$ cat config.mk
export PLATFORM = ihp-sg13g2
export DESIGN_NAME = sys_peripheral_bridge
export DESIGN_NICKNAME = d
export VERILOG_FILES = /design/src/rtl/sys_peripheral_bridge.sv
export SDC_FILE = /design/constraint.sdc
export NUM_CORES = 1
export LEC_CHECK = 0
export BUFFER_PORTS_ARGS = -buffer_cell sg13g2_buf_4
export CAP_MARGIN = 20
export CORE_UTILIZATION = 47
export CTS_CLUSTER_DIAMETER = 50
export DETAILED_ROUTE_END_ITERATION = 7
export PLACE_DENSITY = 0.82
export SYNTH_ARGS = -nofsm -noshare
export SYNTH_HDL_FRONTEND = slang
export SYNTH_SLANG_ARGS = --single-unit
$ cat constraint.sdc
create_clock -name hb_clk -period 1.2 [get_ports hb_clk]
set_input_delay 0.12 -clock hb_clk [delete_from_list [all_inputs] [get_ports hb_clk]]
set_output_delay 0.12 -clock hb_clk [all_outputs]
set_load 0.1 [all_outputs]
$ cat src/rtl/sys_peripheral_bridge.sv
// Single-word request-to-strobe bridge for the system-peripheral bus on hb_clk.
// sys_share = {raddr, waddr, wdata}; sel[2k] = slot k ren, sel[2k+1] = slot k wen; periph_rdata[32k +: 32] = slot k.
module sys_peripheral_bridge #(
  parameter int NUM_PERIPH = 4,
  parameter int REG_ADDR_W = 2,
  parameter int ADDR_W     = 8
) (
  input  logic                        hb_clk,
  input  logic                        rst_n,
  input  logic                        req_valid,
  output logic                        req_ready,
  input  logic                        req_we,
  input  logic [ADDR_W-1:0]           req_addr,
  input  logic [31:0]                 req_wdata,
  output logic                        resp_valid,
  input  logic                        resp_ready,
  output logic [31:0]                 resp_rdata,
  output logic                        resp_err,
  output logic [2*REG_ADDR_W+31:0]    sys_share,
  output logic [2*NUM_PERIPH-1:0]     sel,
  input  logic [32*NUM_PERIPH-1:0]    periph_rdata
);

  localparam int SLOT_W = (NUM_PERIPH > 1) ? $clog2(NUM_PERIPH) : 1;

  typedef enum logic [1:0] {IDLE, ACCESS, WAIT_RD, RESP} state_t;

  state_t                  r_state;
  logic                    r_we;
  logic                    r_err;
  logic [SLOT_W-1:0]       r_slot;
  logic [REG_ADDR_W-1:0]   r_raddr;
  logic [REG_ADDR_W-1:0]   r_waddr;
  logic [31:0]             r_wdata;
  logic [2*NUM_PERIPH-1:0] r_sel;
  logic                    r_resp_valid;
  logic                    r_resp_err;
  logic [31:0]             r_resp_rdata;

  logic [SLOT_W-1:0]       w_slot;
  logic [REG_ADDR_W-1:0]   w_reg;
  logic                    w_err;
  logic [2*NUM_PERIPH-1:0] w_sel_dec;
  logic [31:0]             w_slot_rdata;

  assign w_reg  = req_addr[REG_ADDR_W-1:0];
  assign w_slot = req_addr[REG_ADDR_W +: SLOT_W];
  // Out-of-range slot or any address bit above the slot field is a decode error.
  assign w_err  = (32'(w_slot) >= 32'(NUM_PERIPH)) ||
                  ((req_addr >> (REG_ADDR_W + SLOT_W)) != '0);

  always_comb begin
    w_sel_dec    = '0;
    w_slot_rdata = '0;
    for (int k = 0; k < NUM_PERIPH; k++) begin
      if (w_slot == SLOT_W'(k) && !w_err) begin
        w_sel_dec[2*k]   = !req_we;
        w_sel_dec[2*k+1] = req_we;
      end
      if (r_slot == SLOT_W'(k)) begin
        w_slot_rdata = periph_rdata[32*k +: 32];
      end
    end
  end

  always_ff @(posedge hb_clk or negedge rst_n) begin
    if (!rst_n) begin
      r_state      <= IDLE;
      r_we         <= 1'b0;
      r_err        <= 1'b0;
      r_slot       <= '0;
      r_raddr      <= '0;
      r_waddr      <= '0;
      r_wdata      <= '0;
      r_sel        <= '0;
      r_resp_valid <= 1'b0;
      r_resp_err   <= 1'b0;
      r_resp_rdata <= '0;
    end else begin
      case (r_state)
        IDLE: begin
          if (req_valid) begin
            r_we    <= req_we;
            r_slot  <= w_slot;
            r_err   <= w_err;
            r_sel   <= w_sel_dec;
            if (req_we) begin
              r_waddr <= w_reg;
              r_wdata <= req_wdata;
            end else begin
              r_raddr <= w_reg;
            end
            r_state <= ACCESS;
          end
        end
        ACCESS: begin
          r_sel <= '0;
          if (!r_we && !r_err) begin
            r_state <= WAIT_RD;
          end else begin
            r_resp_rdata <= '0;
            r_resp_err   <= r_err;
            r_resp_valid <= 1'b1;
            r_state      <= RESP;
          end
        end
        // Responder registered its data on the strobe edge; take it now.
        WAIT_RD: begin
          r_resp_rdata <= w_slot_rdata;
          r_resp_err   <= 1'b0;
          r_resp_valid <= 1'b1;
          r_state      <= RESP;
        end
        RESP: begin
          if (resp_ready) begin
            r_resp_valid <= 1'b0;
            r_state      <= IDLE;
          end
        end
        default: r_state <= IDLE;
      endcase
    end
  end

  assign req_ready  = (r_state == IDLE);
  assign resp_valid = r_resp_valid;
  assign resp_rdata = r_resp_rdata;
  assign resp_err   = r_resp_err;
  assign sys_share  = {r_raddr, r_waddr, r_wdata};
  assign sel        = r_sel;

endmodule

==> impl_metrics.py, run 1 <==
metrics = {
    "status": {
        "status": "finished, violations left",
        "violations": "max-fanout violations",
    },
    "synth": {
        "avgSynthCellArea_um2": 21.6,
        "yosys_warnings": 1,
        "synthCells": 356,
        "ys_ff_latch": 84,
        "synthDistinctLibCells": 24,
        "synthMuxAreaShare": 0.246,
        "synthTopCellsByArea": "dfrbpq_1 54%, mux2_1 24%, nand2_1 7.0%",
        "synth_xor_area_frac": 0,
        "synth_comb_area_leader": "multiplexers",
        "synth_compound_area_frac": 0.0690,
        "synth_area_um2": 7690,
        "yosys.area_share.simple": 0.0925,
        "synth_largest_area_cell": "dfrbpq_1",
        "netlist.area_leader.share": 0.535,
        "syn_nets": 529,
        "ys_seq_area_frac": 0.535,
    },
    "routing": {
        "via_per_inst": 5.61,
        "dr.pass1.iters": 4,
        "wl_metal4_um": 596,
        "drc": 0,
        "wl_metal3_mm": 8.54,
        "drt_wl_total_mm": 23.0,
        "num_vias": 3942,
        "wl_metal2_mm": 13.8,
        "drt_iter0_drc": 189,
        "wl_per_cell_um": 32.7,
        "antenna_left": 0,
    },
    "sta": {
        "drv_fanout": 1,
        "rsz0062_at_grt": "no",
        "slew_headroom": 0.855,
        "slew_violations": 0,
        "setup_ws_ps": 63.7,
        "tns_ps": 0,
        "finalSetupViolations": 0,
        "fin_crit_sh": 0.947,
        "tightest_slew_ps": 364,
        "final_hold_viol_count": 0,
        "max_clock_freq_ghz": 0.880,
        "worst_clock_skew_ps": 5.96,
        "period_minus_slack_ps": 1140,
    },
    "finish": {
        "synthToLayoutAreaGrowth_pct": 63.0,
        "diodes": 0,
        "drive_gt1_frac": 0.418,
        "utilization": 0.790,
        "fillCellCount": 567,
        "final_nets": 866,
    },
    "clock_network": {
        "clk_path_buf_depth": 2,
        "clk_latency_ps": 340,
        "root_buffer": "buf_4",
        "cts.sinks": 84,
        "cts_tree": "built",
        "path_clk_slew_ps": 40,
        "cts_buffers": 17,
        "htreeDepth": 4,
    },
    "worst_setup_path": {
        "crit_path_cell_trace": "nor2_2 -> and3_1 -> buf_1 -> mux2_1",
        "reg2regPathDepth": 4,
        "cpMaxStageDelayCell": "dfrbpq_1",
        "cp.arrival_ps": 1350,
        "critPathMaxFanout": 7,
        "cp_top_family": "simple AND/OR/NAND/NOR gates",
        "critPathLaunchType": "flip-flop",
        "path_buf_inv": 1,
        "cp_data_required_time_ps": 1420,
        "r2r-start": "r_state[1]",
        "critPathCaptureType": "flip-flop",
        "r2r_end": "r_wdata[12]",
        "path_class": "flip-flop to flip-flop",
        "cp_slowest_stage_delay_ps": 250,
        "r2r_slack_ps": 60,
    },
    "grt": {
        "antenna_found_initial": 0,
        "gr-total-overflow": 0,
        "grt_util_all_layers": 0.114,
        "grt_pass1_vias": 4149,
        "grt_max_degree": 17,
        "grt_pass1_wl_mm": 32.9,
    },
    "place": {
        "gp_congestion": 0.564,
        "hpwl_mm": 17.9,
        "port_buffers": 251,
        "post-place-ws_ps": 39.6,
    },
    "hold_path": {
        "hold_depth": 3,
        "hp-start": "req_we",
        "min_path_type": "input pin to flip-flop",
        "whs_endpoint": "sel[4]",
    },
    "pwr": {
        "ir_drop_v": 0.0231,
        "powerDensity_nw_per_um2": 1280,
        "p_leak_nw": 355,
        "total_power_mw": 16.0,
    },
    "floorplanning": {
        "die_w_um": 163,
        "die_area_um2": 26500,
        "io-pin-count": 252,
        "die_h_um": 163,
        "rows": 33,
        "coreArea_um2": 15900,
        "start_util": 0.485,
        "taps": 0,
    },
    "flow_run": {
        "drv_cap": 0,
    },
}
-- cell usage in the layout, fill, tap and decap left out, types with 2 or more instances in the layout --
| cell type | count |
|---|---|
| o21ai_1 | 8 |
| dfrbpq_1 | 83 |
| buf_4 | 252 |
| buf_8 | 23 |
| buf_1 | 37 |
| nor3_1 | 2 |
| a22oi_1 | 33 |
| and2_1 | 2 |
| dlygate4sd3_1 | 38 |
| a21o_1 | 5 |
| nor4_2 | 3 |
| a21oi_1 | 4 |
| buf_2 | 9 |
| nand2_1 | 74 |
| mux2_1 | 101 |
| nor2b_1 | 2 |
| inv_1 | 16 |
| mux2_2 | 3 |
-- worst max path at each step --
| stage | startpoint | end | slack [ps] | depth (start not counted) |
|---|---|---|---|---|
| 2_1_floorplan | r_state[0] | r_wdata[10] | -120 | 6 |
| 3_3_place_gp | r_state[1] | resp_rdata[16] | 110 | 5 |
| 3_5_place_dp | r_state[1] | resp_rdata[27] | 40 | 5 |
| 4_1_cts | r_state[1] | resp_rdata[27] | 20 | 5 |
| 5_1_grt | r_state[1] | resp_rdata[27] | 10 | 5 |
| 6_report | r_state[1] | r_wdata[12] | 60 | 4 |
-- through the flow --
step	hold slack [ps]	instance area, um^2	std cells
5_1_grt	21.1	12500	703
3_3_place_gp	275	11400	634
6_report	40.2	12500	703
3_5_place_dp	280	11400	634
2_1_floorplan	195	7710	356
4_1_cts	16.9	12500	701
-- state kept, by name, summed over array words and instances (netlist names) --
name        cells
r_err           1
r_raddr         2
r_slot          2
r_state         2
r_waddr         2
r_wdata        32
r_we            1
resp_err        1
resp_rdata     32
resp_valid      1
sel             8
-- what timing repair did --
item                       CTS  global route
setup buffers                0             2
setup endpoints to repair    0            19
gates resized for setup      0             3
hold endpoints to repair    40             0
hold buffers                38             0
-- power by group --
part           switching [mW]  internal (mW)
clock network           0.767           1.04
registers               0.480           5.44
logic                    5.39           2.89
total                    6.63           9.36
-- cell type report --
cell class              instances  area, um^2  share of cell area
clock inverters                12        65.3             0.00521
clock buffers                  17         392              0.0313
repair buffers                342        4780               0.381
flip-flops and latches         84        4120               0.329
multi-input cells             244        3160               0.252
inverters                       4        21.8             0.00174
-- per-layer routing --
layer | vias up | share of wire | GRT usage
Metal4 | 0 | 0.026 | 0.00311
Metal3 | 79 | 0.37 | 0.152
Metal2 | 1846 | 0.60 | 0.323
Metal5 | - | 0 | 0
Metal1 | 2017 | - | -
-- cells in the mapped netlist (all sizes together) --
cell type	count
nand2b	1
and3	1
nor2	1
nor2b	3
buf	24
nand3	1
nor4	4
nand2	75
a21o	5
a21oi	4
and2	2
inv	4
o21ai	8
dfrbpq	84
nor3	2
mux2	104
a22oi	33
-- worst register-to-register path, stage by stage, from the launching register on --
cell and delay, ps:
dfrbpq_1 250, nor2_2 90, and3_1 230, buf_1 230, mux2_1 220
-- kinds of logic after synthesis --
logic type	Yosys count
AO/OA/AOI/OAI	50
buffers and inverters	28
flip-flops	84
multiplexers	104
AND/OR/NAND/NOR	90
No activity file was read; power rests on OpenSTA's default activity.
==> inputs of run 2 (changes only) <==
--- a/config.mk
+++ b/config.mk
@@ -7,6 +7,7 @@
 export LEC_CHECK = 0
 export BUFFER_PORTS_ARGS = -buffer_cell sg13g2_buf_4
 export CAP_MARGIN = 20
+export CORE_ASPECT_RATIO = 0.6
 export CORE_UTILIZATION = 47
 export CTS_CLUSTER_DIAMETER = 50
 export DETAILED_ROUTE_END_ITERATION = 7
==> run 2 against run 1 <==
  * The run still ends with max-fanout violations unresolved
  * Core utilization increased by 1.5 points
  * Hold slack got worse by 25 ps
  * Register-to-register slack improved by 30 ps
  * Maximum frequency increased by 2.3%
  * Final area about the same
  * Setup slack improved by 25 ps
  * Critical endpoint is now resp_rdata[11]
  * Largest cell class unchanged
==> impl_metrics.py, run 2 (synthesis results as in run 1) <==
metrics = {
    "worst_setup_path": {
        "cp_data_required_time_ps": 1380,
        "cpMaxStageDelayCell": "dfrbpq_1",
        "cp.depth": 5,
        "cp_top_family": "simple AND/OR/NAND/NOR gates",
        "reg2regPathDepth": 5,
        "r2r-start": "r_state[1]",
        "path_buf_inv": 1,
        "critPathLaunchType": "flip-flop",
        "path_class": "flip-flop to flip-flop",
        "r2r_slack_ps": 90,
        "crit_path_cell_trace": "nor2b_1 -> nor2b_2 -> buf_1 -> a22oi_1 -> nand2_1",
        "cp.arrival_ps": 1290,
        "critPathCaptureType": "flip-flop",
        "r2r_end": "resp_rdata[11]",
        "cp_slowest_stage_delay_ps": 220,
        "critPathMaxFanout": 8,
    },
    "place": {
        "port_buffers": 251,
        "placed_cells": 633,
        "placed_area_um2": 11400,
        "gp_congestion": 0.570,
        "post-place-ws_ps": 68.8,
        "hpwl_mm": 18.6,
    },
    "sta": {
        "worst_clock_skew_ps": 5.02,
        "slew_violations": 0,
        "tightest_slew_ps": 378,
        "final_hold_viol_count": 0,
        "max_clock_freq_ghz": 0.900,
        "finalSetupViolations": 0,
        "fin_crit_sh": 0.926,
        "fin_hold_ws_ps": 15.6,
        "setup_ws_ps": 88.8,
        "rsz0062_at_grt": "no",
        "slew_headroom": 0.849,
        "drv_fanout": 1,
        "period_minus_slack_ps": 1110,
        "tns_ps": 0,
    },
    "grt": {
        "grt_pass1_vias": 4104,
        "gr-total-overflow": 0,
        "grt_pass1_wl_mm": 31.5,
        "antenna_found_initial": 0,
        "grtUsagemetal3": 0.181,
        "grt_util_all_layers": 0.107,
        "grt_max_degree": 17,
        "grt_use_metal4": 0,
        "grt-busiest-layer": "Metal2",
        "grtUsagemetal2": 0.256,
    },
    "floorplanning": {
        "die_w_um": 200,
        "die_h_um": 134,
        "coreArea_um2": 15600,
        "die_area_um2": 26800,
        "io-pin-count": 252,
        "start_util": 0.494,
        "rows": 25,
        "taps": 0,
    },
    "flow_run": {
        "drv_cap": 0,
    },
    "clock_network": {
        "clk_latency_ps": 300,
        "htreeDepth": 4,
        "root_buffer": "buf_8",
        "cts_buffers": 17,
        "cts.sinks": 84,
        "cts_tree": "built",
        "path_clk_slew_ps": 30,
        "clk_path_buf_depth": 2,
    },
    "pwr": {
        "p_int_mw": 10.3,
        "pwr-share-seq": 0.348,
        "powerDensity_nw_per_um2": 1360,
        "p_clk_frac": 0.172,
        "ir_drop_v": 0.0236,
        "total_power_mw": 17.1,
        "p_leak_nw": 339,
        "pwr-share-comb": 0.480,
        "p_switching_mw": 6.79,
        "swShare": 0.397,
    },
    "status": {
        "status": "finished, violations left",
        "violations": "max-fanout violations",
    },
    "routing": {
        "wl_per_cell_um": 33.4,
        "drt_iter0_drc": 213,
        "via_per_inst": 5.61,
        "antenna_left": 0,
        "num_vias": 3823,
        "drc": 0,
        "dr.pass1.iters": 4,
        "drt_wl_total_mm": 22.8,
    },
    "hold_path": {
        "hold_depth": 2,
        "min_path_type": "input pin to flip-flop",
        "hp-start": "req_wdata[20]",
        "whs_endpoint": "r_wdata[20]",
    },
    "finish": {
        "fin_area_um2": 12500,
        "diodes": 0,
        "final_cells": 682,
        "final_common_cell": "buf_4",
        "drive_gt1_frac": 0.431,
        "final_cell_mix": "251 x buf_4, 101 x mux2_1, 82 x dfrbpq_1, 74 x nand2_1, 39 x buf_1",
        "utilization": 0.805,
        "final_nets": 845,
        "synthToLayoutAreaGrowth_pct": 62.9,
    },
}
run 2: cell type report:
type / instances / area (um^2)
Clock buffer: 17 / 749
Clock inverter: 12 / 65.3
Fill cell: 532 / 3040
Inverter: 4 / 21.8
Multi-Input combinational cell: 244 / 3160
Sequential cell: 84 / 4120
Timing Repair Buffer: 321 / 4410
run 2: power by group through the flow:
stage	Combinational [mW]	Clock, mW	Sequential (mW)
after floorplan	2.42	0	9.36
after global placement	8.02	0	5.91
after detailed placement	8.10	0	5.96
after CTS	8.16	2.96	5.94
after global routing	8.53	3.09	6.04
final	8.21	2.94	5.95
run 2: worst max path at each step:
stage	from	to	slack (ps)
final	r_state[1]	resp_rdata[11]	90
after global routing	r_state[1]	resp_rdata[3]	10
after CTS	r_slot[0]	resp_rdata[28]	40
after detailed placement	r_slot[0]	resp_rdata[28]	70
after global placement	r_slot[0]	resp_rdata[28]	90
after floorplan	r_state[0]	r_wdata[10]	-120
run 2: repair_timing:
| item | in CTS | in global routing |
|---|---|---|
| hold endpoints to repair | 11 | 6 |
| endpoints found under the setup margin | 0 | 12 |
| setup buffers | 0 | 4 |
| hold buffers | 10 | 6 |
| gates resized for setup | 0 | 1 |
run 2: metal layers:
metal | wire length (um) | share of wire
Metal3 | 10600 | 0.46
Metal5 | 0 | 0
Metal2 | 12000 | 0.53
Metal4 | 244 | 0.011
==> inputs of run 3 (changes only) <==
--- a/config.mk
+++ b/config.mk
@@ -8,10 +8,10 @@
 export BUFFER_PORTS_ARGS = -buffer_cell sg13g2_buf_4
 export CAP_MARGIN = 20
 export CORE_ASPECT_RATIO = 0.6
-export CORE_UTILIZATION = 47
+export CORE_UTILIZATION = 42
 export CTS_CLUSTER_DIAMETER = 50
 export DETAILED_ROUTE_END_ITERATION = 7
-export PLACE_DENSITY = 0.82
+export PLACE_DENSITY = 0.78
 export SYNTH_ARGS = -nofsm -noshare
 export SYNTH_HDL_FRONTEND = slang
 export SYNTH_SLANG_ARGS = --single-unit
==> constraint.sdc (replaced) <==
create_clock -name hb_clk -period 1 [get_ports hb_clk]
set_input_delay 0.1 -clock hb_clk [delete_from_list [all_inputs] [get_ports hb_clk]]
set_output_delay 0.1 -clock hb_clk [all_outputs]
set_load 0.1 [all_outputs]
==> run 3 against run 2 <==
  * Sequential cell count stayed put
  * Largest power group unchanged
  * Sequential share of layout area is 1.2 points lower
  * First-iteration DRC count is 34% lower
  * The run still ends with max-fanout violations unresolved
  * Setup slack worse by 28 ps
==> impl_metrics.py, run 3 (synthesis results as in run 1) <==
metrics = {
    "routing": {
        "drt_iter0_drc": 141,
        "drt_wl_total_mm": 21.9,
        "antenna_left": 0,
        "wl_metal2_mm": 11.9,
        "num_vias": 3863,
        "drc": 0,
        "via_per_inst": 5.43,
        "wl_metal4_um": 183,
        "dr.pass1.iters": 4,
        "wl_per_cell_um": 30.7,
        "wl_metal3_mm": 9.80,
    },
    "sta": {
        "rsz0062_at_grt": "no",
        "worst_clock_skew_ps": 4.20,
        "fin_hold_ws_ps": 16.4,
        "setup_ws_ps": 61.0,
        "finalSetupViolations": 0,
        "max_clock_freq_ghz": 1.06,
        "slew_violations": 0,
        "tightest_slew_ps": 223,
        "slew_headroom": 0.911,
        "fin_crit_sh": 0.939,
        "final_hold_viol_count": 0,
        "period_minus_slack_ps": 939,
        "drv_fanout": 1,
    },
    "clock_network": {
        "htreeDepth": 4,
        "cts_tree": "built",
        "clk_path_buf_depth": 2,
        "clk_latency_ps": 290,
        "cts.sinks": 84,
        "path_clk_slew_ps": 30,
        "cts_buffers": 17,
        "root_buffer": "buf_8",
    },
    "place": {
        "gp_congestion": 0.591,
        "post-place-ws_ps": -169,
        "port_buffers": 251,
        "hpwl_mm": 18.4,
        "placed_area_um2": 11600,
    },
    "grt": {
        "gr-total-overflow": 0,
        "antenna_found_initial": 0,
        "grt_max_degree": 17,
        "grt_pass1_wl_mm": 32.5,
        "grt_util_all_layers": 0.0984,
        "grt_pass1_vias": 4338,
    },
    "finish": {
        "drive_gt1_frac": 0.448,
        "fin_area_um2": 13000,
        "diodes": 0,
        "synthToLayoutAreaGrowth_pct": 69.3,
        "final_nets": 875,
        "final_common_cell": "buf_4",
        "final_cell_mix": "260 x buf_4, 101 x mux2_1, 81 x dfrbpq_1, 74 x nand2_1, 33 x a22oi_1",
    },
    "pwr": {
        "powerDensity_nw_per_um2": 1600,
        "p_leak_nw": 450,
        "total_power_mw": 20.8,
        "ir_drop_v": 0.0171,
    },
    "worst_setup_path": {
        "cp_data_required_time_ps": 1170,
        "critPathLaunchType": "flip-flop",
        "path_class": "flip-flop to flip-flop",
        "critPathCaptureType": "flip-flop",
        "cp.arrival_ps": 1110,
        "critPathMaxFanout": 8,
    },
    "floorplanning": {
        "die_w_um": 210,
        "start_util": 0.432,
        "io-pin-count": 252,
        "taps": 0,
        "die_h_um": 140,
        "rows": 27,
        "coreArea_um2": 17800,
        "die_area_um2": 29300,
    },
    "status": {
        "status": "finished, violations left",
        "violations": "max-fanout violations",
    },
    "flow_run": {
        "drv_cap": 0,
    },
    "hold_path": {
        "min_path_type": "input pin to flip-flop",
    },
}
run 3: cell types whose count changed in the layout (fill, tap and decap cells not counted), sizes merged:
cell / previous run / this run
buf: 322 / 337
dlygate4sd3: 16 / 31
run 3: through the flow:
stage,TNS [ps],instances,util
6_report,0,712,0.732
5_1_grt,0,712,0.732
4_1_cts,0,702,0.722
3_5_place_dp,-1720,647,0.651
3_3_place_gp,0,646,0.650
2_1_floorplan,-12670,356,-
run 3: worst paths after layout:
| kind | start | endpoint | slack [ps] | cells after the start |
|---|---|---|---|---|
| worst min register to register | resp_rdata[18] | resp_rdata[18] | 290 | 2 |
| worst max register to register | r_state[0] | r_wdata[27] | 60 | 5 |
| worst min-delay path | req_addr[3] | r_slot[1] | 20 | 2 |
| min in group asynchronous | rst_n | r_wdata[13] | 30 | 1 |
| max in group asynchronous | rst_n | resp_rdata[8] | 630 | 3 |
| worst max-delay path | r_state[0] | r_wdata[27] | 60 | 5 |
run 3: routing by layer:
layer / track usage / share of wire
Metal4: 0 / 0.0084
Metal2: 0.239 / 0.54
Metal3: 0.163 / 0.45
Metal5: 0 / 0
run 3: timing repair:
action                                 4_1_cts  5_1_grt
setup buffers                                1        4
hold buffers                                25        6
resized for setup                            8        9
setup endpoints to repair                   33       64
endpoints found under the hold margin       25        6
pin swaps                                    0        3
run 3: worst max-delay path: stages, from the launching register on:
cell,delay [ps]
dfrbpq_2,210
nor2_2,70
and3_1,140
buf_8,100
buf_4,130
mux2_1,170
run 3: area by class of cell:
| cell class | instances | area (um^2) |
|---|---|---|
| Clock buffer | 17 | 749 |
| Clock inverter | 12 | 65.3 |
| Fill cell | 727 | 4770 |
| Inverter | 4 | 21.8 |
| Multi-Input combinational cell | 244 | 3160 |
| Sequential cell | 84 | 4120 |
| Timing Repair Buffer | 351 | 4900 |
run 3: power by group:
part | total, mW | internal, mW | switching, mW
clock network | 3.53 | 2.43 | 1.10
logic | 10.2 | 3.70 | 6.45
registers | 7.11 | 6.54 | 0.564
